$ cat config.mk
export PLATFORM = asap7
export DESIGN_NAME = mem_port_arbiter
export DESIGN_NICKNAME = d
export VERILOG_FILES = /design/src/rtl/mem_arb_pkg.sv /design/src/rtl/rr_pick.sv /design/src/rtl/mem_port_arbiter.sv
export SDC_FILE = /design/constraint.sdc
export NUM_CORES = 1
export LEC_CHECK = 0
export CAP_MARGIN = 25
export CELL_PAD_IN_SITES_DETAIL_PLACEMENT = 0
export CELL_PAD_IN_SITES_GLOBAL_PLACEMENT = 2
export CORE_ASPECT_RATIO = 0.7
export CORE_MARGIN = 1.5
export CORE_UTILIZATION = 30
export CORNER = WC
export DETAILED_ROUTE_END_ITERATION = 10
export DONT_BUFFER_PORTS = 1
export PLACE_DENSITY_LB_ADDON = 0.1
export SLEW_MARGIN = 25
export SYNTH_ARGS = -nofsm -noshare
export SYNTH_HDL_FRONTEND = slang
export SYNTH_SLANG_ARGS = --single-unit
$ cat constraint.sdc
# times in ps, capacitances in fF
create_clock -name clk -period 875 [get_ports clk]
set_input_delay 131.25 -clock clk [delete_from_list [all_inputs] [get_ports clk]]
set_output_delay 131.25 -clock clk [all_outputs]
set_load 2 [all_outputs]
$ cat src/rtl/mem_arb_pkg.sv
// Shared types for the memory port arbiter: FSM state encoding and mask-width helper.
package mem_arb_pkg;

  typedef enum logic [1:0] {
    IDLE = 2'd0,
    BUSY = 2'd1,
    RESP = 2'd2
  } arb_state_t;

  function automatic int calc_mask_w(input int data_w);
    return data_w / 8;
  endfunction

endpackage

$ cat src/rtl/rr_pick.sv
// Combinational round-robin picker: first requester after 'last', wrapping modulo NUM_CH.
module rr_pick #(
  parameter  int NUM_CH = 2,
  localparam int IDX_W  = $clog2(NUM_CH)
) (
  input  logic [NUM_CH-1:0] req,
  input  logic [IDX_W-1:0]  last,
  output logic              valid,
  output logic [IDX_W-1:0]  grant
);

  // Scan from farthest to nearest so the nearest requester after 'last' wins.
  always_comb begin
    valid = 1'b0;
    grant = '0;
    for (int k = NUM_CH; k >= 1; k--) begin
      if (req[(int'(last) + k) % NUM_CH]) begin
        valid = 1'b1;
        grant = IDX_W'((int'(last) + k) % NUM_CH);
      end
    end
  end

endmodule

$ cat src/rtl/mem_port_arbiter.sv
// N-channel round-robin arbiter merging CPU-side memory ports onto one memory port.
// Define MEM_ARB_RDATA_REG_EN to register the response path (adds the RESP state).
//
//   state | meaning
//   IDLE  | no transaction; arbitrate among pending requests
//   BUSY  | granted request driven to memory, waiting for mem_resp
//   RESP  | (registered-rdata build only) returning captured rdata to the winner
module mem_port_arbiter
  import mem_arb_pkg::*;
#(
  parameter  int NUM_CH = 2,
  parameter  int ADDR_W = 16,
  parameter  int DATA_W = 16,
  localparam int MASK_W = calc_mask_w(DATA_W),
  localparam int IDX_W  = $clog2(NUM_CH)
) (
  input  logic                     clk,
  input  logic                     rst_n,
  input  logic [NUM_CH-1:0]        ch_read,
  input  logic [NUM_CH-1:0]        ch_write,
  input  logic [NUM_CH*MASK_W-1:0] ch_wmask,
  input  logic [NUM_CH*ADDR_W-1:0] ch_address,
  input  logic [NUM_CH*DATA_W-1:0] ch_wdata,
  output logic [NUM_CH-1:0]        ch_resp,
  output logic [DATA_W-1:0]        ch_rdata,
  output logic                     mem_read,
  output logic                     mem_write,
  output logic [MASK_W-1:0]        mem_wmask,
  output logic [ADDR_W-1:0]        mem_address,
  output logic [DATA_W-1:0]        mem_wdata,
  input  logic                     mem_resp,
  input  logic [DATA_W-1:0]        mem_rdata
);

  arb_state_t        state_q, state_d;
  // grant_q doubles as last_grant: it is only replaced by a new winner.
  logic [IDX_W-1:0]  grant_q, grant_d;
  logic              op_wr_q, op_wr_d;
  logic [ADDR_W-1:0] addr_q, addr_d;
  logic [DATA_W-1:0] wdata_q, wdata_d;
  logic [MASK_W-1:0] wmask_q, wmask_d;

  logic              pick_valid;
  logic [IDX_W-1:0]  pick_idx;
  int                sel;
  logic              busy;
  logic              resp_fire;

  rr_pick #(.NUM_CH(NUM_CH)) u_rr_pick (
    .req   (ch_read | ch_write),
    .last  (grant_q),
    .valid (pick_valid),
    .grant (pick_idx)
  );

  always_comb begin
    state_d = state_q;
    grant_d = grant_q;
    op_wr_d = op_wr_q;
    addr_d  = addr_q;
    wdata_d = wdata_q;
    wmask_d = wmask_q;
    sel     = int'(pick_idx);
    case (state_q)
      IDLE: begin
        if (pick_valid) begin
          state_d = BUSY;
          grant_d = pick_idx;
          op_wr_d = ch_write[sel];
          addr_d  = ch_address[sel*ADDR_W +: ADDR_W];
          wdata_d = ch_wdata[sel*DATA_W +: DATA_W];
          wmask_d = ch_wmask[sel*MASK_W +: MASK_W];
        end
      end
      BUSY: begin
        if (mem_resp) begin
`ifdef MEM_ARB_RDATA_REG_EN
          state_d = RESP;
`else
          state_d = IDLE;
`endif
        end
      end
      RESP:    state_d = IDLE;
      default: state_d = IDLE;
    endcase
  end

  always_ff @(posedge clk or negedge rst_n) begin
    if (!rst_n) begin
      state_q <= IDLE;
      grant_q <= IDX_W'(NUM_CH - 1);
      op_wr_q <= 1'b0;
      addr_q  <= '0;
      wdata_q <= '0;
      wmask_q <= '0;
    end else begin
      state_q <= state_d;
      grant_q <= grant_d;
      op_wr_q <= op_wr_d;
      addr_q  <= addr_d;
      wdata_q <= wdata_d;
      wmask_q <= wmask_d;
    end
  end

  assign busy        = (state_q == BUSY);
  assign mem_read    = busy & ~op_wr_q;
  assign mem_write   = busy & op_wr_q;
  assign mem_wmask   = busy ? wmask_q : '0;
  assign mem_address = addr_q;
  assign mem_wdata   = wdata_q;

`ifdef MEM_ARB_RDATA_REG_EN
  logic [DATA_W-1:0] rdata_q, rdata_d;

  always_comb begin
    rdata_d = rdata_q;
    if (busy && mem_resp) rdata_d = mem_rdata;
  end

  always_ff @(posedge clk or negedge rst_n) begin
    if (!rst_n) rdata_q <= '0;
    else        rdata_q <= rdata_d;
  end

  assign resp_fire = (state_q == RESP);
  assign ch_rdata  = resp_fire ? rdata_q : '0;
`else
  assign resp_fire = busy & mem_resp;
  assign ch_rdata  = resp_fire ? mem_rdata : '0;
`endif

  always_comb begin
    ch_resp = '0;
    if (resp_fire) ch_resp[grant_q] = 1'b1;
  end

endmodule

$ cat asap7_excerpts/config.mk
# Excerpt of asap7/config.mk
# The design's config.mk overrides what is set with ?=.
export DONT_USE_CELLS          = *x1p*_ASAP7* *xp*_ASAP7*
export DONT_USE_CELLS          += SDF* ICG*
export IO_PLACER_H             ?= M4
export IO_PLACER_V             ?= M5
export PLACE_DENSITY ?= 0.60
export MIN_ROUTING_LAYER       ?= M2
export MIN_CLK_ROUTING_LAYER   ?= M4
export MAX_ROUTING_LAYER       ?= M7
$ cat asap7_excerpts/tech.lef
# Excerpt of asap7/lef/asap7_tech_1x_201209.lef
LAYER M2
  TYPE ROUTING ;
  DIRECTION HORIZONTAL ;
  WIDTH 0.018 ;
  PITCH 0.045 0.036 ;
END M2
LAYER M3
  TYPE ROUTING ;
  DIRECTION VERTICAL ;
  PITCH 0.036 ;
  WIDTH 0.018 ;
END M3
LAYER M4
  TYPE ROUTING ;
  DIRECTION HORIZONTAL ;
  PITCH 0.048 ;
  WIDTH 0.024 ;
END M4
LAYER M5
  TYPE ROUTING ;
  DIRECTION VERTICAL ;
  PITCH 0.048 ;
  WIDTH 0.024 ;
END M5
LAYER M6
  TYPE ROUTING ;
  DIRECTION HORIZONTAL ;
  PITCH 0.064 ;
  WIDTH 0.032 ;
END M6
LAYER M7
  TYPE ROUTING ;
  DIRECTION VERTICAL ;
  PITCH 0.064 ;
  WIDTH 0.032 ;
  TYPE ROUTING ;
  DIRECTION VERTICAL ;
END M7
# Excerpt of asap7/lef/asap7sc7p5t_28_R_1x_220121a.lef
SITE asap7sc7p5t
  CLASS CORE ;
  SIZE 0.054 BY 0.270 ;
END asap7sc7p5t
$ cat asap7_excerpts/setRC.tcl
# Excerpt of asap7/setRC.tcl
# Resistance in kohm and capacitance in fF, per um of wire. Final timing uses extracted values instead.
set_layer_rc -layer M2 -resistance 4.62311E-02 -capacitance 1.84542E-01
set_layer_rc -layer M3 -resistance 3.63251E-02 -capacitance 1.53955E-01
set_layer_rc -layer M4 -resistance 2.03083E-02 -capacitance 1.89434E-01
set_layer_rc -layer M5 -resistance 1.93005E-02 -capacitance 1.71593E-01
set_layer_rc -layer M6 -resistance 1.18619E-02 -capacitance 1.76146E-01
set_layer_rc -layer M7 -resistance 1.25311E-02 -capacitance 1.47030E-01
set_wire_rc -signal -resistance 3.23151E-02 -capacitance 1.73323E-01
set_wire_rc -clock -resistance 5.13971E-02 -capacitance 1.44549E-01
$ cat asap7_excerpts/cells.lib
/* Parts of the Liberty data used for synthesis and timing (excerpt, values as in the source). It
   holds, for a selection of cell families, the type with the most instances after synthesis of run
   1. It also covers part of the worst setup path after layout of run 1. Some of that path's arcs
   have their delay table, in full. Further tables are examples, with their first few index points
   only. Units and nominal conditions, the same in each file, are given once. Other cells,
   attributes and tables are omitted. */
/* asap7/lib/NLDM/asap7sc7p5t_AO_RVT_SS_nldm_211120.lib.gz */
library (asap7sc7p5t_AO_RVT_SS_nldm_211120) {
  delay_model : table_lookup;
  capacitive_load_unit (1,ff);
  leakage_power_unit : "1pW";
  time_unit : "1ps";
  voltage_unit : "1V";
  nom_temperature : 100;
  nom_voltage : 0.63;
  operating_conditions (PVT_0P63V_100C) {
    process : 1;
    temperature : 100;
    voltage : 0.63;
  }
  cell (AO21x1_ASAP7_75t_R) {
    area : 0.08748;
    leakage_power () {
      value : 1595.57;
    }
    pin (Y) {
      direction : output;
      function : "(A1 * A2) + (B)";
    }
    pin (A1) {
      direction : input;
      capacitance : 0.514506;
    }
    pin (A2) {
      direction : input;
      capacitance : 0.528252;
    }
    pin (B) {
      direction : input;
      capacitance : 0.529141;
    }
  }
}
/* asap7/lib/NLDM/asap7sc7p5t_INVBUF_RVT_SS_nldm_220122.lib.gz */
library (asap7sc7p5t_INVBUF_RVT_SS_nldm_211120) {
  lu_table_template (delay_template_7x7_x1) {
    variable_1 : input_net_transition;
    variable_2 : total_output_net_capacitance;
  }
  cell (INVx1_ASAP7_75t_R) {
    area : 0.04374;
    pin (Y) {
      direction : output;
      function : "!A";
      timing () {
        related_pin : "A";
        timing_sense : negative_unate;
        timing_type : combinational;
        cell_rise (delay_template_7x7_x1) {
          index_1 ("5, 10, 20, 40, 80, 160, 320");
          index_2 ("0.72, 1.44, 2.88, 5.76, 11.52, 23.04, 46.08");
          values ( \
            "9.93603, 14.6233, 23.8787, 42.3144, 79.1168, 152.711, 299.817", \
            "11.7055, 16.4251, 25.6911, 44.1006, 80.8881, 154.471, 301.598", \
            "15.21, 20.0288, 29.3156, 47.7034, 84.4857, 158.116, 305.027", \
            "20.1677, 26.8262, 36.9058, 55.3468, 92.0173, 165.379, 312.396", \
            "26.7299, 36.0015, 49.924, 70.5385, 107.323, 180.453, 327.172", \
            "35.0102, 47.861, 67.3146, 96.2208, 137.845, 211.234, 357.597", \
            "45.5214, 63.2034, 89.6068, 130.32, 188.379, 272.288, 419.513" \
          );
        }
      }
    }
    pin (A) {
      direction : input;
      capacitance : 0.578766;
    }
  }
}
/* asap7/lib/NLDM/asap7sc7p5t_OA_RVT_SS_nldm_211120.lib.gz */
library (asap7sc7p5t_OA_RVT_SS_nldm_211120) {
  power_lut_template (power_template_7x7_x1) {
    variable_1 : input_transition_time;
    variable_2 : total_output_net_capacitance;
  }
  cell (OA21x2_ASAP7_75t_R) {
    area : 0.10206;
    leakage_power () {
      value : 2495.68;
    }
    pin (Y) {
      direction : output;
      function : "(A1 * B) + (A2 * B)";
      internal_power () {
        related_pin : "B";
        when : "(!A1 * A2)";
        rise_power (power_template_7x7_x1) {
          index_1 ("5, 10, 20");
          index_2 ("1.44, 2.88");
          values ( \
            "0.137654, 0.143701", \
            "0.135728, 0.141562", \
            "0.132475, 0.137758" \
          );
        }
      }
    }
    pin (A1) {
      direction : input;
      capacitance : 0.513005;
    }
    pin (A2) {
      direction : input;
      capacitance : 0.542924;
    }
    pin (B) {
      direction : input;
      capacitance : 0.531608;
    }
  }
}
/* asap7/lib/NLDM/asap7sc7p5t_SEQ_RVT_SS_nldm_220123.lib */
library (asap7sc7p5t_SEQ_RVT_SS_nldm_220123) {
  power_lut_template (passive_power_template_7x1) {
    variable_1 : input_transition_time;
  }
  cell (DFFASRHQNx1_ASAP7_75t_R) {
    area : 0.37908;
    leakage_power () {
      value : 4004.39;
    }
    pin (QN) {
      direction : output;
      function : "IQN";
    }
    pin (CLK) {
      direction : input;
      capacitance : 0.433982;
      internal_power () {
        when : "(!D * !RESETN * !SETN * !QN)";
        rise_power (passive_power_template_7x1) {
          index_1 ("5, 10, 20");
          values ( \
            "0.212268, 0.210696, 0.208206" \
          );
        }
      }
    }
    pin (D) {
      direction : input;
      capacitance : 0.527811;
    }
    pin (RESETN) {
      direction : input;
      capacitance : 0.704025;
    }
    pin (SETN) {
      direction : input;
      capacitance : 1.02641;
    }
    ff (IQN,IQNN) {
      clear : "!SETN";
      clocked_on : "CLK";
      next_state : "!D";
      preset : "!RESETN";
    }
  }
}
/* asap7/lib/NLDM/asap7sc7p5t_SIMPLE_RVT_SS_nldm_211120.lib.gz */
library (asap7sc7p5t_SIMPLE_RVT_SS_nldm_211120) {
  lu_table_template (delay_template_7x7_x1) {
    variable_1 : input_net_transition;
    variable_2 : total_output_net_capacitance;
  }
  cell (AND3x1_ASAP7_75t_R) {
    area : 0.08748;
    pin (Y) {
      direction : output;
      function : "(A * B * C)";
      timing () {
        related_pin : "A";
        timing_sense : positive_unate;
        timing_type : combinational;
        cell_rise (delay_template_7x7_x1) {
          index_1 ("5, 10, 20, 40, 80, 160, 320");
          index_2 ("0.72, 1.44, 2.88, 5.76, 11.52, 23.04, 46.08");
          values ( \
            "32.363, 38.2503, 48.4639, 67.4339, 104.471, 178.087, 325.214", \
            "33.5846, 39.4372, 49.68, 68.6199, 105.639, 179.299, 326.463", \
            "36.3848, 42.2546, 52.4902, 71.4648, 108.483, 182.143, 329.266", \
            "42.2451, 48.0964, 58.3239, 77.2968, 114.34, 188.013, 335.146", \
            "51.2541, 57.2655, 67.7861, 86.8712, 123.962, 197.656, 344.785", \
            "64.2065, 70.3738, 81.1003, 100.238, 137.65, 211.459, 358.514", \
            "83.2078, 89.9313, 100.73, 120.083, 157.588, 231.931, 379.383" \
          );
        }
      }
    }
    pin (A) {
      direction : input;
      capacitance : 0.548668;
    }
    pin (B) {
      direction : input;
      capacitance : 0.511133;
    }
    pin (C) {
      direction : input;
      capacitance : 0.510343;
    }
  }
}
Use of the excerpt's cells after synthesis of run 1:

Cells by type
* OA21x2: number 69, area 7.042 µm²
* AO21x1: number 66, area 5.774 µm²
* DFFASRHQNx1: number 37, area 14.026 µm²
* INVx1: number 36, area 1.575 µm²
* AND3x1: number 18, area 1.575 µm²
* other types (15): number 41, area 3.762 µm²
* all cells: number 267, area 33.753 µm²

Slew, load and delay along the final worst setup path of run 1:

With extracted wires. A load is pins plus wire; the timer also models wire resistance, so a delay can differ from the table's value at that load.

* kind: flip-flop to output port
* clock arrival at the launching flip-flop: 78.5 ps

Arcs
* DFFASRHQNx1: timing arc CLK->QN, transitions rise->fall, input wire delay 0.0 ps, input transition 31.1 ps, output load 12.34 fF, arc delay 169.6 ps, arrival at the output 248.1 ps
* INVx1: timing arc A->Y, transitions fall->rise, input wire delay 1.9 ps, input transition 154.0 ps, output load 12.00 fF, arc delay 137.6 ps, arrival at the output 387.6 ps
* AND3x1: timing arc A->Y, transitions rise->rise, input wire delay 3.0 ps, input transition 199.2 ps, output load 2.42 fF, arc delay 82.3 ps, arrival at the output 472.9 ps

* data arrival time: 473.1 ps
* required time: 743.8 ps
* slack: 270.6 ps

==> results.sh, run 1 <==
export IMPL_seq_area_frac_synth=0.416
export IMPL_initial_core_util=0.309
export IMPL_area_growth_pct=8.34
export IMPL_maxSlewHeadroom=0.361
export IMPL_synth_commonest_cells="OA21x2 (69), AO21x1 (66), DFFASRHQNx1 (37), INVx1 (36), BUFx2 (20)"
export IMPL_pre_cts_ws_ps=310
export IMPL_cts_setup_buffers=0
export IMPL_insertion_delay_ps=79
export IMPL_die_w_um=15.7
export IMPL_cp_num_buf_inv=1
export IMPL_wl_m3_um=361
export IMPL_use_m3=0.0966
export IMPL_synth_avg_cell_area_um2=0.126
export IMPL_netlist_area_um2=33.8
export IMPL_power_density_nw_per_um2=6540
export IMPL_finalPower_uw=239
export IMPL_first_iter_violations=60
export IMPL_chipHeight_um=11.9
export IMPL_start_kind="flip-flop"
export IMPL_synth_top_area_frac=0.416
export IMPL_gp_congestion=0.540
export IMPL_max_cap_viol_count=0
export IMPL_io_buffers=0
export IMPL_fp_row_count=32
export IMPL_routed_wl_mm=1.00
export IMPL_nets=383
export IMPL_ir_worst_vdd_mv=1.04
export IMPL_crit_type="flip-flop to primary output"
export IMPL_max_stage_delay_ps=170
export IMPL_period_share=0.691
export IMPL_grt_overflow=0
export IMPL_postCtsHoldBufs=0
export IMPL_track_usage=0.0644
export IMPL_min_delay_path_class="input pin to async pin"
export IMPL_synth_most_common_cell="OA21x2"
export IMPL_ioPinCount=145
export IMPL_drc=0
export IMPL_vias=2533
export IMPL_yosysUniqueCellTypes=20
export IMPL_grt_pass1_vias=2345
export IMPL_synthFlopType="DFFASRHQNx1"
export IMPL_rsz0062_at_grt="no"
export IMPL_critPathSlowestCell="DFFASRHQNx1"
export IMPL_grt_pass1_wl_mm=1.44
export IMPL_ys_ff_latch=37
export IMPL_cpLargestDelayFamily="flip-flops"
export IMPL_netlist_instances=267
export IMPL_final_setup_skew_ps=2.57
export IMPL_routedWlPerCell_um=2.82
export IMPL_cts_sinks=37
export IMPL_min_period_ps=604
export IMPL_status="completed"
export IMPL_via_per_inst=7.12
export IMPL_numCtsBuffers=5
export IMPL_async_reset_ff_frac=1.00
export IMPL_synth_area_leaders="DFFASRHQNx1 (42%), OA21x2 (21%), AO21x1 (17%)"
export IMPL_dieArea_um2=186
export IMPL_tns_ps=0
export IMPL_cp_max_fo=19
export IMPL_crit_arrival_ps=473
export IMPL_slew_violations=0
export IMPL_cts_root_buf="BUFx4"
export IMPL_top_usage_layer="M2"
export IMPL_tightest_slew_ps=204
export IMPL_setup_violations=0
export IMPL_first_pass_iters=4
export IMPL_ctsHtreeMaxLevel=2
export IMPL_cts_repair_resized=0
export IMPL_grtUsagem4=0.0474
export IMPL_cp_cell_sequence="INVx1 -> AND3x1"
export IMPL_max_freq_mhz=1650
export IMPL_yosysWarnings=1
export IMPL_grt_use_m2=0.145
export IMPL_wl_m2_um=404
export IMPL_core_um2=109
export IMPL_p_leak_uw=0.326
export IMPL_ant_nets=0
export IMPL_crit_path_end_kind="primary output"
export IMPL_dp_hpwl_um=736
export IMPL_antenna_cells=0
export IMPL_finalWorstSetupSlack_ps=271
export IMPL_required_ps=744
export IMPL_drive_gt1_frac=0.301
export IMPL_clk_path_buf_depth=2
export IMPL_cts_tree="done"
export IMPL_wl_m4_um=148
export IMPL_hold_viol_final=0
export IMPL_clkTransAtPathRegs_ps=34
export IMPL_grt_start_max_net_pins=38
export IMPL_whs_ps=12.5
export IMPL_synth_top_cell_by_area="DFFASRHQNx1"
export IMPL_fillers=565
-- metal layers --
metal	vias to the layer above	part of all wire
M1	916	-
M7	-	0
M5	0	0.089
M6	0	0
M4	81	0.15
M3	217	0.36
M2	1319	0.40
-- cells in the final DEF (no fill, tap or decap), types with 2 or more instances in the layout --
master / netlist / routed
AND2x2: 2 / 2
NOR2x1: 4 / 4
AO21x1: 66 / 66
DFFASRHQNx1: 37 / 37
AOI21x1: 2 / 2
TIEHIx1: 1 / 37
NAND2x1: 2 / 2
OA211x2: 2 / 2
AND3x1: 18 / 18
BUFx2: 20 / 4
OA21x2: 69 / 69
BUFx4: 0 / 5
INVx1: 36 / 36
-- kinds of logic (layout without fill, tap and decap cells) --
kind of cell,Yosys count,after routing,synth area share
buf+inv,59,48,0.105
compound gates,141,141,0.401
simple gates,29,29,0.0778
flops,37,37,0.416
other cells,1,37,0.00130
-- worst paths after layout --
check / start / to / slack (ps) / cells past startpoint
worst max-delay path: state_q[0]$_DFFE_PN0P_ / ch_rdata[4] / 271 / 2
worst max register to register: grant_q$_DFFE_PN1P_ / mem_wdata[1]$_DFFE_PN0P_ / 415 / 5
max in group asynchronous: rst_n / grant_q$_DFFE_PN1P_ / 821 / 0
worst min register to register: op_wr_q$_DFFE_PN0P_ / op_wr_q$_DFFE_PN0P_ / 89 / 1
min in group clk: mem_resp / state_q[0]$_DFFE_PN0P_ / 37 / 1
worst min-delay path: rst_n / mem_wdata[9]$_DFFE_PN0P_ / 13 / 0
-- report_power, final --
group / switching (µW) / internal (µW)
combinational: 69.3 / 63.8
clock: 12.9 / 11.9
sequential: 9.11 / 71.8
total: 91.3 / 148
-- per-stage QoR --
| stage | std cells | util | cell area (µm²) |
|---|---|---|---|
| floorplan | 303 | - | 35.3 |
| global placement | 347 | 0.325 | 35.5 |
| detailed placement | 349 | 0.328 | 35.8 |
| CTS | 356 | 0.335 | 36.6 |
| global route | 356 | 0.335 | 36.6 |
| finish | 356 | 0.335 | 36.6 |
-- registers in the layout (all words and copies together), names as in the netlist --
name / cells
mem_address: 16
mem_wdata: 16
wmask_q: 2
grant_q: 1
op_wr_q: 1
state_q: 1
-- cell type report --
type	instances	area (µm²)	area share
clock buffers	7	0.758	0.0207
repair buffers	5	0.569	0.0156
multi-input cells	170	16.2	0.442
flip-flops and latches	37	14.0	0.384
inverters	36	1.57	0.0431
well taps	64	1.87	0.0510
tie cells	37	1.62	0.0443
(Power assumes the default switching activity.)
==> inputs of run 2 (changes only) <==
Clock period 875 ps to 561 ps, I/O delays scaled along.
==> run 2 against run 1 <==
Against the previous run: combinational power is 59% higher; power is 61% higher; highest routed layer unchanged; clock-buffer cell count is 1 higher; clock power is 99% higher; cell area is 1.9% higher; hold slack hardly changed; largest power group unchanged; sequential cell count stayed put; global-route usage is 0.098 points higher; critical endpoint is now ch_rdata[11]; clock skew is 1.4 ps higher; largest cell class unchanged; register-to-register slack worse by 260 ps.
==> results.sh, run 2 (synthesized netlist as in run 1, its figures left out) <==
export IMPL_die_w_um=15.7
export IMPL_routed_wl_mm=1.03
export IMPL_power_density_nw_per_um2=10400
export IMPL_hold_viol_final=0
export IMPL_crit_arrival_ps=447
export IMPL_ir_worst_vdd_mv=1.43
export IMPL_ioPinCount=145
export IMPL_fillers=568
export IMPL_initial_core_util=0.309
export IMPL_maxSlewHeadroom=0.355
export IMPL_final_setup_skew_ps=3.93
export IMPL_drc=0
export IMPL_multi_input_area_um2=16.2
export IMPL_nets=388
export IMPL_crit_type="flip-flop to primary output"
export IMPL_track_usage=0.0653
export IMPL_insertion_delay_ps=80
export IMPL_routedWlPerCell_um=2.84
export IMPL_ff_latch_area_um2=14.0
export IMPL_dp_hpwl_um=747
export IMPL_drive_gt1_frac=0.315
export IMPL_cts_setup_buffers=0
export IMPL_clkTransAtPathRegs_ps=35
export IMPL_dpl_cell_area_um2=35.9
export IMPL_gp_congestion=0.533
export IMPL_status="completed"
export IMPL_final_cell_mix="OA21x2 (69), AO21x1 (66), DFFASRHQNx1 (37), TIEHIx1 (37), INVx1 (36)"
export IMPL_grt_overflow=0
export IMPL_first_iter_violations=121
export IMPL_tns_ps=0
export IMPL_vias=2528
export IMPL_postCtsHoldBufs=2
export IMPL_clk_path_buf_depth=2
export IMPL_cts_sinks=37
export IMPL_min_delay_path_class="input pin to flip-flop"
export IMPL_numCtsBuffers=5
export IMPL_via_per_inst=6.98
export IMPL_whs_path_depth=2
export IMPL_ant_nets=0
export IMPL_area_growth_pct=10.4
export IMPL_max_freq_mhz=1880
export IMPL_fp_row_count=32
export IMPL_antenna_cells=0
export IMPL_slew_violations=0
export IMPL_core_um2=109
export IMPL_cts_root_buf="BUFx4"
export IMPL_min_period_ps=531
export IMPL_reg2reg_depth=4
export IMPL_layout_commonest_cell="OA21x2"
export IMPL_tightest_slew_ps=206
export IMPL_grt_start_max_net_pins=38
export IMPL_cts_tree="done"
export IMPL_first_pass_iters=2
export IMPL_final_area_um2=37.3
export IMPL_ctsHtreeMaxLevel=2
export IMPL_period_share=0.947
export IMPL_p_leak_uw=0.339
export IMPL_crit_path_end_kind="primary output"
export IMPL_required_ps=477
export IMPL_setup_violations=0
export IMPL_chipHeight_um=11.9
export IMPL_io_buffers=0
export IMPL_grt_pass1_wl_mm=1.47
export IMPL_grt_pass1_vias=2379
export IMPL_max_cap_viol_count=0
export IMPL_cp_max_fo=19
export IMPL_dieArea_um2=186
export IMPL_rsz0062_at_grt="no"
export IMPL_start_kind="flip-flop"
-- run 2: layer usage --
metal,global-route usage,wire [µm],vias to the layer above
M1,-,-,927
M6,0,0,0
M4,0.0538,160,77
M7,0,0,-
M3,0.0973,357,203
M5,0.0314,85,0
M2,0.145,425,1321
-- run 2: worst max-delay path, cell delays in order, from the launching register on --
cell,delay [ps]
DFFASRHQNx1,154
INVx1,127
AND3x1,82
-- run 2: path summary, 6_finish.rpt --
path | startpoint | endpoint | slack [ps]
hold / removal | mem_resp | state_q[0]$_DFFE_PN0P_ | 13
setup reg to reg | grant_q$_DFFE_PN1P_ | mem_wdata[12]$_DFFE_PN0P_ | 155
setup / recovery | state_q[0]$_DFFE_PN0P_ | ch_rdata[11] | 30
max in group asynchronous | rst_n | grant_q$_DFFE_PN1P_ | 469
hold reg to reg | op_wr_q$_DFFE_PN0P_ | op_wr_q$_DFFE_PN0P_ | 93
min in group asynchronous | rst_n | wmask_q[1]$_DFFE_PN0P_ | 28
-- run 2: report_power, final --
part	total [µW]	internal, µW	switching (µW)	leakage [µW]
Combinational	211	99.3	111	0.223
Sequential	125	112	13.4	0.0963
Clock	49.6	27.8	21.8	0.0191
Total	386	239	147	0.339
-- run 2: per-stage QoR --
| step | hold WS [ps] | utilization | setup slack (ps) | power [µW] | std cells |
|---|---|---|---|---|---|
| 2_1_floorplan | 41.3 | - | 194 | 323 | 303 |
| 3_3_place_gp | 50.1 | 0.326 | 127 | 339 | 349 |
| 3_5_place_dp | 51.5 | 0.329 | 120 | 341 | 351 |
| 4_1_cts | 0.547 | 0.341 | 24.3 | 391 | 361 |
| 5_1_grt | 8.56 | 0.341 | 4.79 | 404 | 362 |
| 6_report | 12.6 | 0.341 | 29.8 | 386 | 362 |
-- run 2: area by class of cell --
| type | count | area share |
|---|---|---|
| flip-flops and latches | 37 | 0.377 |
| repair buffers | 10 | 0.0254 |
| clock buffers | 8 | 0.0286 |
| multi-input cells | 170 | 0.434 |
| well taps | 64 | 0.0501 |
| tie cells | 37 | 0.0434 |
| inverters | 36 | 0.0423 |
==> inputs of run 3 (changes only) <==
Settings changed: PLACE_DENSITY set to 0.74, PLACE_DENSITY_LB_ADDON 0.1 to unset.
==> run 3 against run 2 <==
Against the previous run: global-route usage decreased by 0.53 points; die area did not move; first-iteration DRC count is 39% lower; clock power decreased by 4%; combinational power about the same; sequential cell count is the same; critical path type unchanged; critical endpoint is now ch_rdata[15]; largest cell class unchanged; highest routed layer unchanged.
==> results.sh, run 3 (synthesized netlist as in run 1, its figures left out) <==
export IMPL_postCtsHoldBufs=3
export IMPL_rsz0062_at_grt="no"
export IMPL_regToRegSetupSlack_ps=159
export IMPL_first_iter_violations=74
export IMPL_r2r_start="grant_q$_DFFE_PN1P_"
export IMPL_hold_end="state_q[0]$_DFFE_PN0P_"
export IMPL_hold_viol_final=0
export IMPL_max_freq_mhz=2120
export IMPL_ff_latch_area_um2=14.0
export IMPL_io_buffers=0
export IMPL_grt_pass1_wl_mm=1.37
export IMPL_dp_hpwl_um=718
export IMPL_numCtsBuffers=5
export IMPL_ir_worst_vdd_mv=1.32
export IMPL_layout_commonest_cell="OA21x2"
export IMPL_status="completed"
export IMPL_whs_path_depth=2
export IMPL_dp_cells=351
export IMPL_crit_type="flip-flop to primary output"
export IMPL_track_usage=0.0600
export IMPL_final_setup_skew_ps=3.20
export IMPL_via_per_inst=6.90
export IMPL_fp_row_count=32
export IMPL_reg2reg_depth=4
export IMPL_initial_core_util=0.309
export IMPL_crit_path_end_kind="primary output"
export IMPL_ctsHtreeMaxLevel=2
export IMPL_routed_wl_um=947
export IMPL_drc=0
export IMPL_tns_ps=0
export IMPL_grt_pass1_vias=2329
export IMPL_maxSlewHeadroom=0.350
export IMPL_die_w_um=15.7
export IMPL_critPathSlowestCell="DFFASRHQNx1"
export IMPL_period_share=0.840
export IMPL_required_ps=477
export IMPL_setup_violations=0
export IMPL_insertion_delay_ps=79
export IMPL_drive_gt1_frac=0.320
export IMPL_cp_max_fo=19
export IMPL_min_period_ps=471
export IMPL_worstHoldStart="mem_resp"
export IMPL_fin_cells=364
export IMPL_start_kind="flip-flop"
export IMPL_grt_overflow=0
export IMPL_crit_arrival_ps=387
export IMPL_cts_tree="done"
export IMPL_cts_setup_buffers=0
export IMPL_nets=390
export IMPL_slew_violations=0
export IMPL_max_cap_viol_count=0
export IMPL_ioPinCount=145
export IMPL_fillers=572
export IMPL_cts_root_buf="BUFx4"
export IMPL_max_stage_delay_ps=121
export IMPL_clk_path_buf_depth=2
export IMPL_cts_sinks=37
export IMPL_antenna_cells=0
export IMPL_gp_congestion=0.542
export IMPL_area_growth_pct=10.8
export IMPL_startpoint="state_q[0]$_DFFE_PN0P_"
export IMPL_grt_start_max_net_pins=40
export IMPL_final_cell_mix="OA21x2 (69), AO21x1 (66), DFFASRHQNx1 (37), TIEHIx1 (37), INVx1 (36)"
export IMPL_timing_rr_end="mem_address[12]$_DFFE_PN0P_"
export IMPL_ant_nets=0
export IMPL_p_leak_uw=0.341
export IMPL_cp_cell_sequence="INVx1 -> AND3x1"
export IMPL_vias=2510
export IMPL_min_delay_path_class="input pin to flip-flop"
export IMPL_tightest_slew_ps=208
export IMPL_routedWlPerCell_um=2.60
export IMPL_multi_input_area_um2=16.2
export IMPL_dieArea_um2=186
export IMPL_first_pass_iters=3
export IMPL_power_density_nw_per_um2=10200
export IMPL_chipHeight_um=11.9
export IMPL_core_um2=109
export IMPL_clkTransAtPathRegs_ps=32
-- run 3: cell type report --
type / count / share of cell area
Multi-Input combinational cell: 170 / 0.432
Clock buffer: 8 / 0.0285
Tap cell: 64 / 0.0499
Tie cell: 37 / 0.0433
Sequential cell: 37 / 0.375
Inverter: 36 / 0.0421
Timing Repair Buffer: 12 / 0.0292
-- run 3: worst max path at each step --
stage | endpoint | slack (ps) | depth (start not counted)
finish | ch_rdata[15] | 90 | 2
global route | ch_rdata[8] | 69 | 2
CTS | ch_resp[0] | 88 | 2
detailed placement | mem_wdata[7]$_DFFE_PN0P_ | 161 | 4
global placement | mem_wdata[9]$_DFFE_PN0P_ | 163 | 4
floorplan | ch_rdata[0] | 194 | 3
-- run 3: power breakdown --
group	internal, µW	switching, µW
clock network	27.7	20.1
registers	112	11.4
logic	99.5	112
total	239	143
-- run 3: per-stage QoR --
step                hold slack, ps  power, µW   util  setup WS (ps)  cell area [µm²]
global route                  12.5        400  0.343           69.4             37.4
CTS                           13.2        385  0.340           88.3             37.1
global placement              49.7        336  0.327            163             35.8
finish                        16.2        383  0.343           89.8             37.4
floorplan                     41.3        323      -            194             35.3
detailed placement            49.4        336  0.327            161             35.8
-- run 3: worst max-delay path, delay by kind of cell, from the launching register on --
family | cells | cell delay [ps]
buffers and inverters | 1 | 105
DFF | 1 | 121
and+or+nand+nor | 1 | 81
-- run 3: per-layer routing --
metal	wire, µm	global-route usage	part of all wire
M4	154	0.0447	0.16
M6	0	0	0
M5	98	0.0341	0.10
M2	348	0.129	0.37
M3	346	0.0929	0.37
M7	0	0	0
